$ cat src/rtl/hazard_pkg.sv
// Shared types and helpers for the pipeline hazard controller.
package hazard_pkg;

    typedef enum logic [1:0] {
        FWD_NONE = 2'b00,
        FWD_W    = 2'b01,
        FWD_M    = 2'b10
    } forward_sel_t;

    typedef enum logic {
        StIdle,
        StWait
    } mem_state_t;

    localparam logic [1:0] RESULT_SRC_LOAD = 2'b01;

    // x0 is hardwired to zero, so it can never create a dependency.
    function automatic logic reg_match(input logic [4:0] rs, input logic [4:0] rd);
        return (rd != 5'd0) && (rd == rs);
    endfunction

endpackage

$ cat src/rtl/forward_unit.sv
// ALU operand bypass select for a single execute-stage source register.
module forward_unit
    import hazard_pkg::*;
(
    input  logic         en_i,
    input  logic [4:0]   rs_i,
    input  logic [4:0]   rd_m_i,
    input  logic         reg_write_m_i,
    input  logic [4:0]   rd_w_i,
    input  logic         reg_write_w_i,
    output forward_sel_t fwd_o
);

    always_comb begin
        fwd_o = FWD_NONE;
        if (en_i) begin
            // Memory stage holds the younger result, so it wins over writeback.
            if (reg_write_m_i && reg_match(rs_i, rd_m_i)) begin
                fwd_o = FWD_M;
            end else if (reg_write_w_i && reg_match(rs_i, rd_w_i)) begin
                fwd_o = FWD_W;
            end
        end
    end

endmodule

$ cat src/rtl/hazard_controller.sv
// Pipeline hazard controller: load-use/branch handling, forwarding, DMEM wait FSM.
// Define HAZARD_FORWARDING_EN to enable bypassing; otherwise RAW hazards stall.
module hazard_controller
    import hazard_pkg::*;
#(
    parameter int unsigned MEM_TIMEOUT = 16,
    parameter int unsigned CNT_WIDTH   = 32
) (
    input  logic                 clk,
    input  logic                 rst,
    input  logic [4:0]           Rs1D,
    input  logic [4:0]           Rs2D,
    input  logic [4:0]           Rs1E,
    input  logic [4:0]           Rs2E,
    input  logic [4:0]           RdE,
    input  logic [4:0]           RdM,
    input  logic [4:0]           RdW,
    input  logic                 RegWriteE,
    input  logic                 RegWriteM,
    input  logic                 RegWriteW,
    input  logic [1:0]           ResultSrcE,
    input  logic                 PCSrcE,
    input  logic                 MemReadM,
    input  logic                 MemWriteM,
    input  logic                 DmemReadyM,
    output logic                 StallF,
    output logic                 StallD,
    output logic                 StallE,
    output logic                 StallM,
    output logic                 FlushD,
    output logic                 FlushE,
    output logic                 FlushW,
    output logic [1:0]           ForwardAE,
    output logic [1:0]           ForwardBE,
    output logic                 MemErr,
    output logic [CNT_WIDTH-1:0] StallCount
);

    localparam int unsigned WaitW = (MEM_TIMEOUT > 2) ? $clog2(MEM_TIMEOUT) : 1;
    localparam logic [WaitW-1:0] WaitLast = WaitW'(MEM_TIMEOUT - 1);

    mem_state_t           state_q, state_d;
    logic [WaitW-1:0]     wait_cnt_q, wait_cnt_d;
    logic                 mem_err_q, mem_err_d;
    logic [CNT_WIDTH-1:0] stall_cnt_q, stall_cnt_d;

    logic         mem_access, timeout, freeze, load_use, raw_stall, fwd_en;
    logic         stall_f, stall_d, stall_e, stall_m, flush_d, flush_e, flush_w;
    forward_sel_t fwd_a, fwd_b;

    assign mem_access = MemReadM | MemWriteM;
    assign timeout    = (state_q == StWait) & ~DmemReadyM & (wait_cnt_q == WaitLast);
    assign freeze     = ((state_q == StIdle) & mem_access & ~DmemReadyM) |
                        ((state_q == StWait) & ~DmemReadyM & ~timeout);
    assign load_use   = (ResultSrcE == RESULT_SRC_LOAD) &
                        (reg_match(Rs1D, RdE) | reg_match(Rs2D, RdE));

`ifdef HAZARD_FORWARDING_EN
    assign fwd_en    = 1'b1;
    assign raw_stall = 1'b0;
`else
    // Without bypassing, any in-flight E/M writer of a decode source must stall;
    // the register file is write-first, so the W stage is already visible.
    assign fwd_en    = 1'b0;
    assign raw_stall = (RegWriteE & (reg_match(Rs1D, RdE) | reg_match(Rs2D, RdE))) |
                       (RegWriteM & (reg_match(Rs1D, RdM) | reg_match(Rs2D, RdM)));
`endif

    forward_unit u_fwd_a (
        .en_i          (fwd_en),
        .rs_i          (Rs1E),
        .rd_m_i        (RdM),
        .reg_write_m_i (RegWriteM),
        .rd_w_i        (RdW),
        .reg_write_w_i (RegWriteW),
        .fwd_o         (fwd_a)
    );

    forward_unit u_fwd_b (
        .en_i          (fwd_en),
        .rs_i          (Rs2E),
        .rd_m_i        (RdM),
        .reg_write_m_i (RegWriteM),
        .rd_w_i        (RdW),
        .reg_write_w_i (RegWriteW),
        .fwd_o         (fwd_b)
    );

    always_ff @(posedge clk) begin
        if (rst) begin
            state_q     <= StIdle;
            wait_cnt_q  <= '0;
            mem_err_q   <= 1'b0;
            stall_cnt_q <= '0;
        end else begin
            state_q     <= state_d;
            wait_cnt_q  <= wait_cnt_d;
            mem_err_q   <= mem_err_d;
            stall_cnt_q <= stall_cnt_d;
        end
    end

    always_comb begin
        state_d    = state_q;
        wait_cnt_d = wait_cnt_q;
        mem_err_d  = mem_err_q;
        case (state_q)
            StIdle: begin
                if (mem_access && !DmemReadyM) begin
                    state_d    = StWait;
                    wait_cnt_d = '0;
                end
            end
            StWait: begin
                if (DmemReadyM) begin
                    state_d = StIdle;
                end else if (timeout) begin
                    state_d   = StIdle;
                    mem_err_d = 1'b1;
                end else begin
                    wait_cnt_d = wait_cnt_q + 1'b1;
                end
            end
            default: state_d = StIdle;
        endcase
        stall_cnt_d = (stall_f && (stall_cnt_q != '1)) ? stall_cnt_q + 1'b1 : stall_cnt_q;
    end

    // Priority: memory freeze, then branch redirect, then data hazard stall.
    always_comb begin
        stall_f = 1'b0;
        stall_d = 1'b0;
        stall_e = 1'b0;
        stall_m = 1'b0;
        flush_d = 1'b0;
        flush_e = 1'b0;
        flush_w = 1'b0;
        if (freeze) begin
            stall_f = 1'b1;
            stall_d = 1'b1;
            stall_e = 1'b1;
            stall_m = 1'b1;
            flush_w = 1'b1;
        end else if (PCSrcE) begin
            flush_d = 1'b1;
            flush_e = 1'b1;
        end else if (load_use || raw_stall) begin
            stall_f = 1'b1;
            stall_d = 1'b1;
            flush_e = 1'b1;
        end
    end

    assign StallF     = stall_f;
    assign StallD     = stall_d;
    assign StallE     = stall_e;
    assign StallM     = stall_m;
    assign FlushD     = flush_d;
    assign FlushE     = flush_e;
    assign FlushW     = flush_w;
    assign ForwardAE  = fwd_a;
    assign ForwardBE  = fwd_b;
    assign MemErr     = mem_err_q;
    assign StallCount = stall_cnt_q;

endmodule

$ cat config.mk
export PLATFORM = asap7
export DESIGN_NAME = hazard_controller
export DESIGN_NICKNAME = d
export VERILOG_FILES = /design/src/rtl/hazard_pkg.sv /design/src/rtl/forward_unit.sv /design/src/rtl/hazard_controller.sv
export SDC_FILE = /design/constraint.sdc
export NUM_CORES = 1
export LEC_CHECK = 0
export BUFFER_PORTS_ARGS = -buffer_cell BUFx2_ASAP7_75t_R
export CORE_AREA = 1 1 10.4 10.6
export CORNER = BC
export CTS_CLUSTER_DIAMETER = 20
export DETAILED_ROUTE_END_ITERATION = 8
export DIE_AREA = 0 0 11.4 11.6
export PLACE_DENSITY = 0.69
export SETUP_SLACK_MARGIN = 5.0
export SLEW_MARGIN = 30
export SYNTH_ARGS = -nofsm -noshare
export SYNTH_HDL_FRONTEND = slang
export SYNTH_SLANG_ARGS = --single-unit
$ cat constraint.sdc
# times in ps, capacitances in fF
create_clock -name clk -period 590 [get_ports clk]
set_input_delay 118 -clock clk [delete_from_list [all_inputs] [get_ports clk]]
set_output_delay 118 -clock clk [all_outputs]
set_load 2 [all_outputs]
* Yosys cells after proc, flatten, opt, wreduce, memory -nomap -nowiden
Cells that the tools add are included.
** Cells by class
- Reduce and logical (&&, ||, !) cells :: 12
- Muxes and demuxes :: 16
- Add/subtract/negate cells :: 2
- Bitwise gates (word level) :: 16
- Eq/ne operators :: 10
** Operator list (number)
- $add 32x1->32 const B :: 1
- $ne 32x32->1 const B :: 1
- $eq 5x5->1 :: 4
- $mux 4 :: 3
- $mux 1 :: 11
- $reduce_bool 5->1 :: 2
- $and 1x1->1 :: 8
- $pmux 4 s2 :: 1
- $logic_and 1x1->1 :: 6
- $reduce_and 3->1 :: 2
- $or 1x1->1 :: 5
- $add 4x1->4 const B :: 1
- $eq 4x4->1 const B :: 1
- $ne 2x2->1 const B :: 2
- $not 1->1 :: 3
- $eq 2x1->1 const B :: 1
- $ne 2x1->1 const B :: 1
- $pmux 1 s2 :: 1
- $logic_not 1->1 :: 1
- $logic_or 1x1->1 :: 1
** Storage, ports and cells
- Output and inout bits :: 44
- Input bits :: 46
- Register bits :: 38
- Word-level logic and storage cells :: 60

* Longest topological paths before layout
Gate-level depths: netlist of run 1.
- Depth after elaboration :: 10
- Mapped depth :: 9
- Gate-level depth less buffers :: 8

* Cells and area by module
A second synthesis of run 1 with hierarchy kept.
** Unflattened totals
- Cell total of the unflattened synthesis :: 341
- Area, all modules :: 42.559 um^2
** Modules (own cells, without submodules)
- hazard_controller :: cells an instance 295, instances 1, area an instance 36.785 um^2, sequential area each 11.081 um^2
- forward_unit :: cells an instance 23, instances 2, area an instance 2.887 um^2, sequential area each 0.000 um^2

* Worst setup path before layout of run 1
OpenSTA, ideal clock, no wires.
- Path kind :: input to output
- Start :: in RdE[4]
- End :: out StallF
- Arrival time :: 263.9 ps
- Data required time :: 472.0 ps
- Stages :: 7
- Buffers on the path :: 2
- Slack :: 208.1 ps
- Cell sequence :: XOR2x2 OR5x1 NAND2x1 AOI221x1 INVx1 BUFx3 BUFx2
** On the way
- Longest elaborated chain between the ends :: 9
- Elaborated cells on any way between the ends :: 13
- Classes of those cells :: 2 x eq/ne; 3 x mux; 4 x bitwise; 4 x reduce/logical
** Ends and longest elaborated chain
- from (decl) :: line hazard_controller.sv:15 : input logic [4:0] RdE,
- $eq 5x5->1 / $reduce_bool 5->1 (equally long branches) :: line hazard_pkg.sv:19 : return (rd != 5'd0) && (rd == rs);
- $logic_and 1x1->1 :: line hazard_pkg.sv:19
- $or 1x1->1 * :: line hazard_controller.sv:56, hazard_controller.sv:65
- $and 1x1->1 :: line hazard_controller.sv:65 : assign raw_stall = (RegWriteE & (reg_match(Rs1D, RdE) | reg_match(Rs2D, RdE))) |
- $or 1x1->1 :: line hazard_controller.sv:65
- $logic_or 1x1->1 * :: line hazard_controller.sv:147 : end else if (load_use || raw_stall) begin
- $mux 1 * (3 in series)
- to (decl) :: line hazard_controller.sv:26 : output logic StallF,
Mark *: on every way between the ends. The rest lies on a longest branch, timed or not.

* Final worst setup path of run 1
- Start :: in RdE[4]
- End :: out StallD
** On the way
- Longest elaborated chain between the ends :: 9
- Elaborated cells on any way between the ends :: 13
- Classes of those cells :: 2 x eq/ne; 3 x mux; 4 x bitwise; 4 x reduce/logical
** Ends and longest elaborated chain
- $eq 5x5->1 / $reduce_bool 5->1 (equally long branches) :: line hazard_pkg.sv:19
- $logic_and 1x1->1 :: line hazard_pkg.sv:19
- $or 1x1->1 * :: line hazard_controller.sv:56, hazard_controller.sv:65
- $and 1x1->1 :: line hazard_controller.sv:65
- $or 1x1->1 :: line hazard_controller.sv:65
- $logic_or 1x1->1 * :: line hazard_controller.sv:147
- $mux 1 * :: line hazard_controller.sv:147
- $mux 1 * :: line hazard_controller.sv:144 : end else if (PCSrcE) begin
- $mux 1 * :: line hazard_controller.sv:138 : if (freeze) begin
- to (decl) :: line hazard_controller.sv:27 : output logic StallD,
Marks and branches as above.

==> impl_metrics.tcl, run 1 <==
set metrics [dict create \
    timing_worst_setup_path_type "primary input to primary output" \
    multi_input_area_um2 22.5 \
    slew_headroom_pct 64.4 \
    core.rowCount 35 \
    initial_core_util_pct 42.0 \
    fin_nets 408 \
    clock.fmax_mhz 2230 \
    synth_most_common_cell "INVx1" \
    overflow 0 \
    skew_ps 3.88 \
    synthTopCellsByCount "46 x INVx1, 38 x DFFHQNx1, 23 x OR3x1" \
    rsz0062_at_grt "false" \
    worst_slew_pin_slew_ps 114 \
    ys_types 36 \
    ctsHtreeMaxLevel 2 \
    drive_above_1_share_pct 40.5 \
    ys.flop_type "DFFHQNx1" \
    hold_viol_final 0 \
    path_cells "BUFx2 > XOR2x2 > OR5x1 > NAND2x1 > AOI221x1 > BUFx3 > INVx1 > BUFx2" \
    cap_violations 0 \
    numClockSinks 38 \
    firstDrtPassIters 3 \
    cts_setup_buffers 0 \
    netlist_area_um2 37.1 \
    io_buffer_count 69 \
    cts_tree "built" \
    numCtsBuffers 5 \
    area_growth_pct 18.3 \
    cts_root_buf "BUFx2" \
    ys_seq_area_share_pct 29.9 \
    dr_total_vias 2961 \
    p_leak_nw 26.6 \
    drtIter0Drc 139 \
    drt-total-wl_um 790 \
    dieWidth_um 11.4 \
    die_h_um 11.6 \
    cp-end-kind "primary output" \
    cp.arrival_ps 331 \
    fin_util_pct 49.7 \
    synth_top_area_share_pct 29.9 \
    ys_ff_latch 38 \
    hold_path.class "register to register" \
    grt_max_degree 31 \
    synthArstFlopShare_pct 0 \
    status "finished clean" \
    drc 0 \
    gr-usage-all-layers_pct 7.23 \
    path_clk_slew_ps 26 \
    grt_pass1_vias 2796 \
    ios 90 \
    hold_buffers 0 \
    core_um2 88.3 \
    vias_per_cell 6.84 \
    maxSlewViolCount 0 \
    p_per_area_nw_per_um2 4530 \
    drtAntennaViolNets 0 \
    peakVddDrop_v 0.00132 \
    synth_largest_area_cell "DFFHQNx1" \
    clock_path_buffers 2 \
    final.period_utilization_pct 76.1 \
    wl_per_cell_um 1.82 \
    total_power_mw 0.199 \
    worstSkewPairLatency_ps 40 \
    grt_pass1_wl_mm 1.27 \
    synth_warnings 1 \
    worstPathRequired_ps 472 \
    setup_tns_ps 0 \
    cpMostUsedCell "BUFx2" \
    place_inst 425 \
    fillers 468 \
    synth_cells 299 \
    dieArea_um2 132 \
    slowest_stage "INVx1" \
    ff_latch_area_um2 11.1 \
    post-dp-hpwl_um 603 \
    diodes 0 \
    finalSetupViolations 0 \
    cp-start-kind "primary input" \
    critPathMaxFanout 30 \
    gp_congestion 0.547 \
    slowest_delay_ps 48 \
    yosys-top-cells-area "DFFHQNx1 30%, XOR2x2 8.7%, INVx1 5.4%" \
    cts_resized 0 \
    final_cells 433 \
    min_period_ps 449 \
    syn_avg_cell_area_um2 0.124 \
]
==> registers in the layout (all words and copies together), names as in the netlist <==
signal	flops
StallCount	32
wait_cnt_q	4
MemErr	1
state_q	1
==> cell type report <==
class | instances | area share [%]
well taps | 70 | 4.65
flip-flops and latches | 38 | 25.3
multi-input cells | 195 | 51.3
tie cells | 4 | 0.399
inverters | 47 | 4.72
clock buffers | 8 | 1.80
repair buffers | 71 | 11.9
==> cell families (layout without fill, tap and decap cells) <==
group / count (synthesis) / count (layout) / share of synthesized area [%]
XOR/XNOR: 21 / 21 / 9.08
AND/OR/NAND/NOR: 102 / 102 / 26.5
AO/OA/AOI/OAI: 72 / 72 / 25.1
other: 1 / 4 / 0.118
buffers and inverters: 65 / 126 / 9.32
flip-flops: 38 / 38 / 29.9
==> layer usage <==
metal	GRT usage (%)	wire length, um	vias to the layer above
M1	-	-	1174
M2	14.5	283	1564
M3	15.0	398	184
M4	2.93	74	39
M5	2.74	34	0
M6	0	0	0
M7	0	0	-
==> worst max-delay path: cells and delay by family <==
family,cells,cell delay [ps]
compound gates,1,16
buf+inv,4,123
simple gates,2,48
xor+xnor,1,19
==> stage by stage <==
step	hold slack (ps)	setup WS, ps	area [um2]
4_1_cts	42.6	140	43.9
5_1_grt	43.7	130	43.9
3_5_place_dp	41.8	139	43.1
3_3_place_gp	41.4	140	43.1
2_1_floorplan	39.2	208	37.2
6_report	42.7	141	43.9
==> layout by cell type (no fill, tap or decap), types with 2 or more instances in the layout <==
cell / n
AO21x1: 22
DFFHQNx1: 38
AND3x1: 15
OA211x2: 9
OR4x2: 2
AND5x1: 3
OR3x1: 23
OR4x1: 13
NOR2x1: 12
OR2x2: 6
BUFx2: 75
OA21x2: 10
BUFx3: 2
AO221x1: 2
OA31x2: 3
XOR2x2: 20
AO31x2: 5
AND2x2: 8
NAND2x1: 5
OR5x1: 9
TIELOx1: 4
AOI211x1: 8
INVx1: 46
OAI21x1: 3
AOI221x1: 3
AOI21x1: 5
==> power by group <==
part	internal (mW)	switching, mW
clock	0.0291	0.0331
sequential	0.0980	0.00190
combinational	0.0185	0.0183
==> final timing paths <==
check	start	end	slack [ps]	cells after the start
max reg2reg	wait_cnt_q[0]$_SDFFE_PP0P_	StallCount[10]$_SDFFE_PP0P_	273	10
max	RdE[4]	StallD	141	8
min	StallCount[17]$_SDFFE_PP0P_	StallCount[17]$_SDFFE_PP0P_	43	1
min reg2reg	StallCount[17]$_SDFFE_PP0P_	StallCount[17]$_SDFFE_PP0P_	43	1
(Power assumes the default switching activity.)
==> run 2: changes to the inputs <==
ABC_AREA = 1   (was default)
CORE_AREA = 1 1 11.5 11.7   (was 1 1 10.4 10.6)
DIE_AREA = 0 0 12.5 12.7   (was 0 0 11.4 11.6)
PLACE_DENSITY = 0.66   (was 0.69)
clock period = 413 ps   (was 590 ps; I/O delays follow)
==> run 2 against run 1 <==
  * Flip-flop and latch count unchanged
  * Non-clock buffer count up 2
  * Largest cell class unchanged
  * Worst setup slack worse by 87 ps
  * Global-route usage down 0.65 points
  * Largest power group unchanged
  * Critical path depth down 1
  * Synthesized area up 24%
  * First-iteration DRC count down 70%
  * Total power up 69%
  * Core utilization down 1.3 points
  * Hold slack better by 3.4 ps
  * Synthesized cell count up 24%
==> impl_metrics.tcl, run 2 <==
set metrics [dict create \
    synth_warnings 1 \
    drive_above_1_share_pct 37.7 \
    overflow 0 \
    grt_max_degree 32 \
    synth_cells 372 \
    skew_ps 3.12 \
    ys_seq_area_share_pct 24.2 \
    status "finished clean" \
    final_cells 516 \
    grt_pass1_wl_mm 1.35 \
    slowest_stage "DFFHQNx1" \
    slew_headroom_pct 68.4 \
    worstSkewPairLatency_ps 40 \
    ys_types 25 \
    peakVddDrop_v 0.00240 \
    synthAdderAreaFrac_pct 0 \
    crit_family "simple AND/OR/NAND/NOR gates" \
    numCtsBuffers 5 \
    ios 90 \
    synth_compound_area_share_pct 15.9 \
    gp_congestion 0.548 \
    core_um2 110 \
    hold_path.class "register to register" \
    synthTopCellsByCount "52 x INVx1, 41 x NOR2x1, 38 x DFFHQNx1" \
    top_layer_used "M5" \
    cap_violations 0 \
    cp.arrival_ps 276 \
    synth_largest_area_cell "DFFHQNx1" \
    cp-end-kind "primary output" \
    grt_pass1_vias 3020 \
    ctsHtreeMaxLevel 2 \
    largest_register_ffs 32 \
    final_cell_mix "75 x BUFx2, 52 x INVx1, 41 x NOR2x1, 38 x DFFHQNx1, 35 x XOR2x2" \
    ys.flop_type "DFFHQNx1" \
    gr-usage-all-layers_pct 6.58 \
    area_growth_pct 15.9 \
    initial_core_util_pct 41.8 \
    slowest_delay_ps 53 \
    wl_m4_um 87 \
    path_clk_slew_ps 26 \
    cts_root_buf "BUFx2" \
    cts_tree "built" \
    final_common_cell "BUFx2" \
    core.rowCount 39 \
    dieArea_um2 159 \
    critPathBufInv 2 \
    die_h_um 12.7 \
    p_leak_nw 33.0 \
    netlist_area_um2 45.8 \
    dieWidth_um 12.5 \
    worstPathRequired_ps 330 \
    cp-start-kind "register" \
    vias_per_cell 5.86 \
    hold_viol_final 0 \
    dr_total_vias 3024 \
    setup_tns_ps 0 \
    synth_simple_gate_area_share_pct 38.1 \
    diodes 0 \
    io_buffer_count 69 \
    final.period_utilization_pct 86.8 \
    drtIter0Drc 42 \
    drt-total-wl_um 809 \
    wl_m2_um 309 \
    path_cells "NOR2x1 > AND2x2 > AND3x1 > NOR2x2 > INVx1 > NAND2x1 > BUFx2" \
    drc 0 \
    cts_setup_buffers 0 \
    clock.fmax_mhz 2790 \
    maxSlewViolCount 0 \
    place_inst 508 \
    wl_m3_um 384 \
    numClockSinks 38 \
    min_period_ps 358 \
    rsz0062_at_grt "false" \
    wl_per_cell_um 1.57 \
    ys_ff_latch 38 \
    post-dp-hpwl_um 664 \
    finalSetupViolations 0 \
    synth_top_area_share_pct 24.2 \
    critPathMaxFanout 11 \
    synth-xor-area-share_pct 13.6 \
    hold_buffers 0 \
    synth_comb_area_leader "simple AND/OR/NAND/NOR gates" \
    clock_path_buffers 2 \
    p_per_area_nw_per_um2 6320 \
    cts_resized 0 \
    timing_worst_setup_path_type "register to primary output" \
    syn_avg_cell_area_um2 0.123 \
    synth_most_common_cell "INVx1" \
    fin_nets 483 \
    yosys-top-cells-area "DFFHQNx1 24%, XOR2x2 12%, NAND3x1 9.8%" \
    worst_slew_pin_slew_ps 101 \
    firstDrtPassIters 2 \
    synthArstFlopShare_pct 0 \
    drtAntennaViolNets 0 \
]
-- run 2: cell count changes in the layout (fill, tap and decap cells not counted), moves of 21 or more --
cell and delta:
AOI21x1 +23, NAND2x1 +29, NAND3x1 +27, NOR2x1 +29
OAI21x1 +21, OR3x1 -23
-- run 2: routing by layer --
layer  vias up  global-route usage (%)
M6           0                       0
M3         127                    13.0
M1        1282                       -
M4          35                    3.49
M7           -                       0
M2        1580                    13.4
M5           0                    2.32
-- run 2: layout make-up --
class                   count  area, um2
repair buffers             73       5.44
tie cells                   4      0.175
multi-input cells         262       31.0
clock buffers               8      0.787
fillers                   574       56.6
inverters                  53       2.33
flip-flops and latches     38       11.1
well taps                  78       2.27
-- run 2: worst paths after layout --
| check | startpoint | end | slack (ps) | cells after the start |
|---|---|---|---|---|
| setup / recovery | wait_cnt_q[0]$_SDFFE_PP0P_ | StallD | 55 | 7 |
| hold / removal | wait_cnt_q[1]$_SDFFE_PP0P_ | wait_cnt_q[1]$_SDFFE_PP0P_ | 46 | 2 |
| setup reg to reg | wait_cnt_q[0]$_SDFFE_PP0P_ | StallCount[23]$_SDFFE_PP0P_ | 106 | 11 |
| hold reg to reg | wait_cnt_q[1]$_SDFFE_PP0P_ | wait_cnt_q[1]$_SDFFE_PP0P_ | 46 | 2 |
-- run 2: cell families after synthesis --
logic type | after synthesis
buffers and inverters | 71
flip-flops | 38
AND/OR/NAND/NOR | 158
XOR/XNOR | 39
AO/OA/AOI/OAI | 65
other | 1
-- run 2: through the flow --
stage	worst slack, ps	instance area [um2]	utilization (%)	power, mW	hold slack, ps
3_5_place_dp	83.8	52.3	47.7	0.253	45.6
4_1_cts	53.7	53.1	48.4	0.339	46.4
5_1_grt	38.8	53.1	48.4	0.348	47.8
6_report	54.5	53.1	48.4	0.336	46.2
3_3_place_gp	84.6	52.3	47.7	0.252	45.4
2_1_floorplan	96.6	46.0	-	0.234	44.2
-- run 2: power breakdown --
| group | internal, mW | switching, mW | total [mW] |
|---|---|---|---|
| logic | 0.0430 | 0.0529 | 0.0959 |
| registers | 0.145 | 0.00627 | 0.151 |
| clock network | 0.0415 | 0.0476 | 0.0891 |
-- run 2: tightest hold or removal path: cells and delay by family (launching register included) --
family           cells  cell delay, ps
AO/OA/AOI/OAI        1               6
flip-flops           1              43
AND/OR/NAND/NOR      1              11
